## src/rtl/matrix_scan_scheduler_pkg.sv

```systemverilog
// Shared constants for the LED matrix scan scheduler: FSM states, layer
// indices, game-over pattern table and win-screen row patterns.
package matrix_scan_scheduler_pkg;

    typedef logic [1:0] state_t;

    localparam state_t ST_PLAY = 2'd0;
    localparam state_t ST_OVER = 2'd1;
    localparam state_t ST_WIN  = 2'd2;

    localparam logic [1:0] LAYER_B = 2'd0;
    localparam logic [1:0] LAYER_G = 2'd1;
    localparam logic [1:0] LAYER_R = 2'd2;

    localparam logic [7:0] ALL_OFF  = 8'hFF;
    localparam logic [7:0] WIN_EVEN = 8'h55;
    localparam logic [7:0] WIN_ODD  = 8'hAA;

    // Active-low cross drawn on the red plane while the game is over
    localparam logic [7:0] OVER_PATTERN [0:7] = '{
        8'h7E, 8'hBD, 8'hDB, 8'hE7, 8'hE7, 8'hDB, 8'hBD, 8'h7E
    };

    function automatic logic [7:0] over_row(input logic [2:0] row);
        return OVER_PATTERN[row];
    endfunction

endpackage

```

## src/rtl/matrix_scan_scheduler_rr_arbiter3.sv

```systemverilog
// Three-way round-robin arbiter; the pointer remembers the last granted
// request and the search starts just after it.
module rr_arbiter3
    import matrix_scan_scheduler_pkg::*;
(
    input  logic       clk,
    input  logic       clear,
    input  logic       advance,
    input  logic [2:0] req,
    output logic [2:0] grant,
    output logic       grant_valid,
    output logic [1:0] grant_idx,
    output logic [1:0] ptr
);

    logic [1:0] ptr_r;
    logic [1:0] first_s;
    logic [1:0] second_s;
    logic [1:0] third_s;

    assign ptr = ptr_r;

    // Search order derived from the last granted layer
    always_comb begin
        first_s  = LAYER_B;
        second_s = LAYER_G;
        third_s  = LAYER_R;
        case (ptr_r)
            LAYER_B: begin
                first_s  = LAYER_G;
                second_s = LAYER_R;
                third_s  = LAYER_B;
            end
            LAYER_G: begin
                first_s  = LAYER_R;
                second_s = LAYER_B;
                third_s  = LAYER_G;
            end
            default: begin
                first_s  = LAYER_B;
                second_s = LAYER_G;
                third_s  = LAYER_R;
            end
        endcase
    end

    // Pick the first requesting layer in search order
    always_comb begin
        grant_valid = 1'b1;
        grant_idx   = first_s;
        if (req[first_s]) begin
            grant_idx = first_s;
        end else if (req[second_s]) begin
            grant_idx = second_s;
        end else if (req[third_s]) begin
            grant_idx = third_s;
        end else begin
            grant_valid = 1'b0;
            grant_idx   = ptr_r;
        end
        grant = grant_valid ? (3'b001 << grant_idx) : 3'b000;
    end

    // Pointer moves only when a grant is actually taken
    always_ff @(posedge clk) begin
        if (clear) begin
            ptr_r <= LAYER_R;
        end else if (advance && grant_valid) begin
            ptr_r <= grant_idx;
        end else begin
            ptr_r <= ptr_r;
        end
    end

endmodule

```

## src/rtl/matrix_scan_scheduler.sv

```systemverilog
// Display slot scheduler for an 8x8 RGB matrix: round-robin over three
// colour layers while playing, fixed screens for game-over and win.
module matrix_scan_scheduler
    import matrix_scan_scheduler_pkg::*;
#(
    parameter int BLANK = 2
)
(
    input  logic       CLK,
    input  logic       Clear,
    input  logic       scan_tick,
    input  logic [7:0] b_data,
    input  logic [7:0] g_data,
    input  logic [7:0] r_data,
    input  logic [2:0] b_row,
    input  logic [2:0] g_row,
    input  logic [2:0] r_row,
    input  logic       b_valid,
    input  logic       g_valid,
    input  logic       r_valid,
    input  logic       game_over,
    input  logic       win,
    output logic [2:0] ack,
    output logic [7:0] DATA_R,
    output logic [7:0] DATA_G,
    output logic [7:0] DATA_B,
    output logic [2:0] S,
    output logic       COMM,
    output logic       frame_done
);

    localparam logic [3:0] BLANK_CNT = 4'(BLANK);

    state_t     state_r;
    state_t     state_nxt_s;
    logic [2:0] row_r;
    logic [2:0] row_nxt_s;
    logic [3:0] blank_r;
    logic       prev_wrap_r;
    logic [7:0] slot_red_r, slot_green_r, slot_blue_r;
    logic [2:0] slot_row_r;
    logic [7:0] slot_red_s, slot_green_s, slot_blue_s;
    logic [2:0] slot_row_s;
    logic [7:0] out_red_r, out_green_r, out_blue_r;
    logic [2:0] out_row_r;
    logic       play_tick_s;
    logic [2:0] grant_s;
    logic       grant_valid_s;
    logic [1:0] grant_idx_s;
    logic [1:0] ptr_s;

    assign play_tick_s = scan_tick && !Clear && (state_r == ST_PLAY)
                         && !game_over && !win;

    rr_arbiter3 u_arb (
        .clk         (CLK),
        .clear       (Clear),
        .advance     (play_tick_s),
        .req         ({r_valid, g_valid, b_valid}),
        .grant       (grant_s),
        .grant_valid (grant_valid_s),
        .grant_idx   (grant_idx_s),
        .ptr         (ptr_s)
    );

    assign DATA_R = out_red_r;
    assign DATA_G = out_green_r;
    assign DATA_B = out_blue_r;
    assign S      = out_row_r;
    assign COMM   = 1'b1;

    // Grant strobe and frame marker belong to the scan_tick cycle itself
    always_comb begin
        ack        = 3'b000;
        frame_done = 1'b0;
        if (play_tick_s) begin
            ack        = grant_s;
            frame_done = grant_valid_s && (grant_idx_s == LAYER_B) && prev_wrap_r;
        end else if (scan_tick && !Clear && (state_r != ST_PLAY)) begin
            frame_done = (row_r == 3'd7);
        end else begin
            ack        = 3'b000;
            frame_done = 1'b0;
        end
    end

    // Next state and the slot content to be latched on this scan_tick
    always_comb begin
        state_nxt_s  = state_r;
        row_nxt_s    = row_r;
        slot_red_s   = ALL_OFF;
        slot_green_s = ALL_OFF;
        slot_blue_s  = ALL_OFF;
        slot_row_s   = 3'd0;
        case (state_r)
            ST_PLAY: begin
                if (game_over) begin
                    state_nxt_s = ST_OVER;
                    row_nxt_s   = 3'd0;
                    slot_red_s  = over_row(3'd0);
                end else if (win) begin
                    state_nxt_s  = ST_WIN;
                    row_nxt_s    = 3'd0;
                    slot_green_s = WIN_EVEN;
                end else if (grant_valid_s) begin
                    case (grant_idx_s)
                        LAYER_B: begin
                            slot_blue_s = ~b_data;
                            slot_row_s  = b_row;
                        end
                        LAYER_G: begin
                            slot_green_s = ~g_data;
                            slot_row_s   = g_row;
                        end
                        LAYER_R: begin
                            slot_red_s = ~r_data;
                            slot_row_s = r_row;
                        end
                        default: begin
                            slot_row_s = 3'd0;
                        end
                    endcase
                end else begin
                    slot_row_s = 3'd0;
                end
            end
            ST_OVER: begin
                row_nxt_s  = row_r + 3'd1;
                slot_red_s = over_row(row_nxt_s);
                slot_row_s = row_nxt_s;
            end
            ST_WIN: begin
                row_nxt_s    = row_r + 3'd1;
                slot_green_s = row_nxt_s[0] ? WIN_ODD : WIN_EVEN;
                slot_row_s   = row_nxt_s;
            end
            default: begin
                state_nxt_s = ST_PLAY;
            end
        endcase
    end

    // Slot latch, blanking counter and registered matrix drive
    always_ff @(posedge CLK) begin
        if (Clear) begin
            state_r      <= ST_PLAY;
            row_r        <= 3'd0;
            blank_r      <= 4'd0;
            prev_wrap_r  <= 1'b0;
            slot_red_r   <= ALL_OFF;
            slot_green_r <= ALL_OFF;
            slot_blue_r  <= ALL_OFF;
            slot_row_r   <= 3'd0;
            out_red_r    <= ALL_OFF;
            out_green_r  <= ALL_OFF;
            out_blue_r   <= ALL_OFF;
            out_row_r    <= 3'd0;
        end else if (scan_tick) begin
            state_r      <= state_nxt_s;
            row_r        <= row_nxt_s;
            blank_r      <= 4'd0;
            slot_red_r   <= slot_red_s;
            slot_green_r <= slot_green_s;
            slot_blue_r  <= slot_blue_s;
            slot_row_r   <= slot_row_s;
            if (play_tick_s) begin
                prev_wrap_r <= !grant_valid_s || (grant_idx_s == LAYER_R);
            end else begin
                prev_wrap_r <= prev_wrap_r;
            end
            if (BLANK_CNT == 4'd0) begin
                out_red_r   <= slot_red_s;
                out_green_r <= slot_green_s;
                out_blue_r  <= slot_blue_s;
                out_row_r   <= slot_row_s;
            end else begin
                out_red_r   <= ALL_OFF;
                out_green_r <= ALL_OFF;
                out_blue_r  <= ALL_OFF;
                out_row_r   <= 3'd0;
            end
        end else if (blank_r != BLANK_CNT) begin
            blank_r <= blank_r + 4'd1;
            // The last blanking cycle loads the slot so it appears right after
            if ((blank_r + 4'd1) == BLANK_CNT) begin
                out_red_r   <= slot_red_r;
                out_green_r <= slot_green_r;
                out_blue_r  <= slot_blue_r;
                out_row_r   <= slot_row_r;
            end else begin
                out_red_r   <= ALL_OFF;
                out_green_r <= ALL_OFF;
                out_blue_r  <= ALL_OFF;
                out_row_r   <= 3'd0;
            end
        end else begin
            out_red_r   <= slot_red_r;
            out_green_r <= slot_green_r;
            out_blue_r  <= slot_blue_r;
            out_row_r   <= slot_row_r;
        end
    end

endmodule

```

## config.mk

```make
export PLATFORM = asap7
export DESIGN_NAME = matrix_scan_scheduler
export DESIGN_NICKNAME = d
export VERILOG_FILES = /design/src/rtl/matrix_scan_scheduler_pkg.sv /design/src/rtl/matrix_scan_scheduler_rr_arbiter3.sv /design/src/rtl/matrix_scan_scheduler.sv
export SDC_FILE = /design/constraint.sdc
export NUM_CORES = 1
export LEC_CHECK = 0
export BUFFER_PORTS_ARGS = -buffer_cell BUFx2_ASAP7_75t_R
export CAP_MARGIN = 5
export CORE_UTILIZATION = 50
export CORNER = TC
export DETAILED_ROUTE_END_ITERATION = 16
export PLACE_DENSITY_LB_ADDON = 0.12
export SYNTH_ARGS = -nofsm -noshare
export SYNTH_HDL_FRONTEND = slang
export SYNTH_SLANG_ARGS = --single-unit
```

## constraint.sdc

```tcl
# times in ps, capacitances in fF
create_clock -name CLK -period 229 [get_ports CLK]
set_input_delay 22.9 -clock CLK [delete_from_list [all_inputs] [get_ports CLK]]
set_output_delay 22.9 -clock CLK [all_outputs]
set_load 1 [all_outputs]
```

### Word level (Yosys, flattened, before mapping)

Memory sizes are Yosys's and may differ from the RTL's.
Cells that the tools add are included.

| storage, ports and cells | value |
|---|---|
| bits in registers | 66 |
| bits in read-only memories | 64 |
| bits of input ports | 41 |
| output and inout port bits | 32 |
| memories kept | 1 |

| operators by class | value |
|---|---|
| add/sub/neg operators | 2 |
| order comparisons | 4 |
| equality and inequality tests | 9 |
| shift operators | 1 |
| muxes and demuxes | 56 |
| bitwise gates (word level) | 5 |
| reduce and logical (&&, ||, !) cells | 23 |

Memories:

| name | depth | width | rd ports | clocked after Yosys merged registers in | wr ports | line | text |
|---|---|---|---|---|---|---|---|
| (name not given) | 8 | 8 | 1 | 0 | 0 | matrix_scan_scheduler_pkg.sv:25 | `return OVER_PATTERN[row];` |

Operator list:

| cell | number |
|---|---|
| 8-bit 2-to-1 mux | 22 |
| 8-bit one-hot mux with 2 select lines | 2 |
| 3-bit 2-to-1 mux | 9 |
| 8-bit inverter | 3 |
| 2-bit one-hot mux with 2 select lines | 4 |
| 3-bit one-hot mux with 2 select lines | 2 |
| 2-bit 2-to-1 mux | 5 |
| 2-bit by 3-bit < comparator with 1-bit output, second input constant | 3 |
| 3-bit one-hot mux with 3 select lines | 1 |
| 1-bit logical AND | 8 |
| 1-bit 2-to-1 mux | 8 |
| 1-bit binary-select mux with 2-bit select | 3 |
| 2-bit by 1-bit == test with 1-bit output, second input constant | 3 |
| 2-bit logical NOT | 3 |
| 3-bit AND reduction | 2 |
| 4-bit by 1-bit adder with 4-bit output, second input constant | 1 |
| 2-bit == test, second input constant | 2 |
| 4-bit by 2-bit == test with 1-bit output, second input constant | 1 |
| 4-bit >= comparator, second input constant | 1 |
| 1-bit logical NOT | 4 |
| 4-bit by 2-bit inequality test with 1-bit output, second input constant | 1 |
| 3-bit inverter with 4-bit output | 1 |
| 2-bit nonzero test | 2 |
| 2-bit OR reduction | 2 |
| 7 further kinds | 7 |

### Depth between registers and ports, before layout

| logic depth | value |
|---|---|
| depth in word-level cells | 13 |
| depth in mapped cells | 7 |

### Hierarchy

Synthesis repeated with hierarchy kept, for this count alone.

| unflattened totals | value |
|---|---|
| cells, all modules | 318 |
| area total of the unflattened synthesis | 42.253 um^2 |

By module, submodules not included:

| module | instances | cells each | area each (um^2) | sequential area each (um^2) |
|---|---|---|---|---|
| matrix_scan_scheduler | 1 | 288 | 38.870 | 18.662 |
| rr_arbiter3 | 1 | 30 | 3.383 | 0.583 |

### Worst setup path after synthesis

OpenSTA, ideal clock, no wires.

| path | value |
|---|---|
| kind | register -> output |
| start point | register state_r[1] |
| end point | output port frame_done |
| arrival time | 215.6 ps |
| required time | 206.1 ps |
| path slack | -9.5 ps |
| stages on the path, launching flop included | 8 |
| cell sequence | DFFHQNx1 > BUFx6f > NAND2x2 > AOI211x1 > AND2x4 > AND2x4 > BUFx12f > AO21x1 |

| on the way | value |
|---|---|
| word-level cells in the longest chain between the ends | 5 |
| elaborated cells on any way between the ends | 8 |
| those cells by class | mux (2); reduce/logical (6) |

Ends and longest elaborated chain:

| item | line | text |
|---|---|---|
| start: declaration | matrix_scan_scheduler.sv:34 | `state_t state_r;` |
| start signal: assignment | matrix_scan_scheduler.sv:159 | `state_r <= state_nxt_s;` |
| 2-bit logical NOT | matrix_scan_scheduler.sv:52 | `assign play_tick_s = scan_tick && !Clear && (state_r == ST_PLAY)` |
| 1-bit logical AND | matrix_scan_scheduler.sv:52 |  |
| 1-bit logical AND (2 in series) | matrix_scan_scheduler.sv:53 | `&& !game_over && !win;` |
| 1-bit 2-to-1 mux (*) | matrix_scan_scheduler.sv:76 | `if (play_tick_s) begin` |
| end: declaration | matrix_scan_scheduler.sv:29 | `output logic frame_done` |

Every way passes the cells marked *; elsewhere a longest branch is shown, timed or not.

### Worst setup path after layout

| path | value |
|---|---|
| start point | register u_arb.ptr_r[0] (netlist: u_arb.ptr[0]) |
| end point | output port frame_done |

| on the way | value |
|---|---|
| word-level cells in the longest chain between the ends | 11 |
| elaborated cells on any way between the ends | 21 |
| those cells by class | eq/ne (1); mux (16); reduce/logical (4) |

Ends and longest elaborated chain:

| item | line | text |
|---|---|---|
| start: declaration | matrix_scan_scheduler_rr_arbiter3.sv:16 | `logic [1:0] ptr_r;` |
| start signal: assignment | matrix_scan_scheduler_rr_arbiter3.sv:69 | `ptr_r <= grant_idx;` |
| start signal: assignment | matrix_scan_scheduler_rr_arbiter3.sv:71 | `ptr_r <= ptr_r;` |
| 2-bit by 1-bit == test with 1-bit output / 2-bit logical NOT (equally long branches) | matrix_scan_scheduler_rr_arbiter3.sv:28 | `case (ptr_r)` |
| 2-bit one-hot mux with 2 select lines | matrix_scan_scheduler_rr_arbiter3.sv:28 |  |
| 1-bit binary-select mux with 2-bit select | matrix_scan_scheduler_rr_arbiter3.sv:55 | `end else if (req[third_s]) begin` |
| 1-bit 2-to-1 mux (implied by the code) | matrix_scan_scheduler_rr_arbiter3.sv:55 |  |
| 2-bit 2-to-1 mux | matrix_scan_scheduler_rr_arbiter3.sv:55 |  |
| 2-bit 2-to-1 mux | matrix_scan_scheduler_rr_arbiter3.sv:53 | `end else if (req[second_s]) begin` |
| 2-bit 2-to-1 mux | matrix_scan_scheduler_rr_arbiter3.sv:51 | `if (req[first_s]) begin` |
| 2-bit logical NOT | matrix_scan_scheduler.sv:78 | `frame_done = grant_valid_s && (grant_idx_s == LAYER_B) && prev_wrap_r;` |
| 1-bit logical AND (*) (2 in series) | matrix_scan_scheduler.sv:78 |  |
| 1-bit 2-to-1 mux (*) | matrix_scan_scheduler.sv:76 |  |

Every way passes the cells marked *; elsewhere a longest branch is shown, timed or not. The select of a mux whose other input is x is not followed.

==> flow_summary.toml <==
[floorplanning]
start_util = 0.524
core_region_area_sq_um = 81.8
die_h_um = 11.3
die_x_um = 11.3
num_io_pins = 73
fp-row-count = 33
dieArea_sq_um = 127

[power_and_ir_drop]
total_power_uw = 721
p_per_area_mw_per_mm2 = 12000
vdd.ir_drop.worst_uv = 4250
power.leakage_uw = 0.0574

[sta]
timing.final.hold_violations = 0
slew_viol_final = 0
final_min_period_over_clock_period = 1.34
hold-worst-slack_ps = 5.50
tns_ps = -691
clock.fmax_mhz = 3260
clock_skew_ps = 6.54
fin_crit_ps = 307
worst-slew-pin-transition_ps = 56.7
timing.max_slew.rel_slack = 0.823
rsz_0062_raised_after_global_routing = "yes"
postLayoutSetupSlackWorst_ps = -78.0
timing.final.setup_violations = 27

[yosys]
synth_cell_types = 37
synthesis.nets = 363
synth_flop_cell = "DFFHQNx1_ASAP7_75t_R"
synth.largest_area_cell = "DFFHQNx1_ASAP7_75t_R"
netlist_area_sq_um = 42.9
synth_sequential_area_ratio = 0.449
post_synth_inst_count = 322
async_flop_share = 0
synth_largest_type_area_fraction = 0.449
yosys_register_bits = 66
synthesized_area_per_cell_sq_um = 0.133
ys_warn_count = 1
post_synth_main_area_contributors = "DFFHQNx1_ASAP7_75t_R 45%, INVx1_ASAP7_75t_R 6.8%, AOI22x1_ASAP7_75t_R 6.8%"

[routing]
m3_wirelength_um = 439
antenna_viol_nets_final = 0
vias_per_cell = 5.94
detailroute.wirelength.m4_um = 87
route.layer.m2.wl_um = 316
first_pass_iters = 4
num_vias = 3400
avgRoutedWirePerCell_um = 1.54
postRouteWirelength_um = 881
highest-signal-layer = "M5"
detail_route.drc_violations = 0
drt-initial-drc-count = 74

[layout]
mostFrequentLayoutCells = "143 x BUFx2_ASAP7_75t_R, 67 x INVx1_ASAP7_75t_R, 65 x DFFHQNx1_ASAP7_75t_R, 43 x BUFx3_ASAP7_75t_R, 32 x AND3x1_ASAP7_75t_R"
fillCellCount = 408
share_of_cells_above_drive_strength_1 = 0.486
areaGrowthSynthToFinish_pct = 39.9
final_nets = 542
diode_count = 0
layout.cells.non_filler = 572
final-seq-area_sq_um = 19.3
final_common_cell = "BUFx2_ASAP7_75t_R"
multi_input_area_sq_um = 18.9

[setup_path]
critical_path_data_arrival_time_ps = 284
worst-r2r-cell-count = 7
timing.critical_path.required_ps = 206
r2r_path_start = "u_arb.ptr[0]$_SDFFE_PP0P_"
startpoint_type = "register"
timing_worst_setup_path_type = "register to output pin"
worst-r2r-setup-slack_ps = -28
endpoint_kind = "output pin"
worstPathMaxFanout = 5
regToRegEndpoint = "slot_red_r[3]$_SDFFE_PP1P_"

[cts]
cts.sink_count = 66
cts_tree = "done"
clk_path_buf_depth = 2
clk_latency_ps = 66
cts_inserted_buffers = 9
h-tree-depth = 3
cts.root.buffer_cell = "BUFx2_ASAP7_75t_R"
cts.reportedPaths.clkPinSlew_ps = 40

[grt]
grt_start_max_net_pins = 24
first_pass_grt_wire_length_mm = 1.43
groute.usage.overall = 0.0891
first_global_vias = 3276
gr-total-overflow = 0

[run]
maxcap_violations = 0

[placed_design]
gp_routability_congestion = 0.520
placed_cells_incl_taps = 477
place.port_buffers = 71
detailed_place_hpwl_um = 633

[hold_path]
holdCritStartpoint = "g_row[1]"
worstHoldPathType = "primary input to register"
hold_path_end = "slot_row_r[1]$_SDFFE_PP0P_"
timing.hold.worst_path_depth = 4

[outcome]
status = "complete, but fails checks"
violations = "setup timing"
[sequential cells by signal, indices dropped and copies added (netlist names), 4 cells and up]
| register | count |
|---|---|
| slot_blue_r | 8 |
| DATA_B | 8 |
| DATA_R | 8 |
| slot_red_r | 8 |
| blank_r | 4 |
| DATA_G | 8 |
| slot_green_r | 8 |
[cell usage after synthesis (4+ instances only)]
library cell / count
BUFx2_ASAP7_75t_R: 10
AOI221x1_ASAP7_75t_R: 4
AND2x2_ASAP7_75t_R: 10
NAND2x1_ASAP7_75t_R: 12
OAI21x1_ASAP7_75t_R: 6
DFFHQNx1_ASAP7_75t_R: 66
AO32x1_ASAP7_75t_R: 8
OA211x2_ASAP7_75t_R: 5
AOI22x1_ASAP7_75t_R: 20
OR3x1_ASAP7_75t_R: 7
INVx1_ASAP7_75t_R: 67
AO221x1_ASAP7_75t_R: 4
XOR2x2_ASAP7_75t_R: 4
AO21x1_ASAP7_75t_R: 14
AND3x1_ASAP7_75t_R: 33
OA21x2_ASAP7_75t_R: 5
NOR2x1_ASAP7_75t_R: 11
BUFx6f_ASAP7_75t_R: 4
[metrics by stage]
stage	worst slack, ps	cell area, sq um	utilization
after floorplan	-9.40	42.9	-
after global placement	-5.30	51.5	0.630
after detailed placement	-7.52	51.5	0.630
after CTS	-80.8	59.2	0.724
after global routing	-88.3	60.0	0.733
final	-78.0	60.0	0.733
[power by group]
part | leakage, uW | internal (uW) | switching, uW
sequential | 0.0143 | 350 | 7.03
combinational | 0.0412 | 67.8 | 56.5
clock | 0.00198 | 97.2 | 142
[critical path: stages (launching register included)]
cell and delay [ps]:
DFFHQNx1_ASAP7_75t_R 74, AND2x4_ASAP7_75t_R 29, AO22x2_ASAP7_75t_R 24, AO22x2_ASAP7_75t_R 29, AND2x4_ASAP7_75t_R 21, AO21x1_ASAP7_75t_R 21
BUFx3_ASAP7_75t_R 18
[how the worst max path moves through the flow]
stage | start | slack, ps | depth (start not counted) | end
3_5_place_dp | u_arb.ptr[0]$_SDFFE_PP0P_ | -8 | 6 | slot_row_r[0]$_SDFFE_PP0P_
2_1_floorplan | state_r[1]$_SDFFE_PP0P_ | -9 | 7 | frame_done
3_3_place_gp | u_arb.ptr[0]$_SDFFE_PP0P_ | -5 | 6 | slot_row_r[0]$_SDFFE_PP0P_
6_report | u_arb.ptr[0]$_SDFFE_PP0P_ | -78 | 6 | frame_done
5_1_grt | u_arb.ptr[0]$_SDFFE_PP0P_ | -88 | 6 | frame_done
4_1_cts | u_arb.ptr[0]$_SDFFE_PP0P_ | -81 | 6 | frame_done
[routing by layer]
| layer | vias to the layer above | GRT usage |
|---|---|---|
| M6 | 0 | 0 |
| M1 | 1429 | - |
| M2 | 1726 | 0.186 |
| M5 | 0 | 0.0355 |
| M4 | 48 | 0.0316 |
| M3 | 197 | 0.182 |
| M7 | - | 0 |
[what timing repair did]
item / CTS / global route
setup endpoints to repair: 29 / 33
hold buffers: 65 / 2
setup buffers: 10 / 10
pin swaps: 26 / 23
hold endpoints to repair: 30 / 2
resized for setup: 15 / 8
[area by class of cell]
type | instances | share of cell area
clock buffer | 10 | 0.0182
tie | 1 | 0.000730
tap | 66 | 0.0321
multi-input combinational | 168 | 0.314
timing repair buffer | 186 | 0.250
clock inverter | 6 | 0.0126
sequential | 66 | 0.321
inverter | 69 | 0.0511
[kinds of logic after synthesis]
logic type               share of synthesized area
other                                      0.00102
flip-flops                                   0.449
XOR/XNOR                                    0.0225
adder cells (fa/ha/maj)                    0.00306
AO/OA/AOI/OAI                                0.224
buffers and inverters                        0.115
AND/OR/NAND/NOR                              0.185
Note: power is estimated with default switching activity, not from simulation.
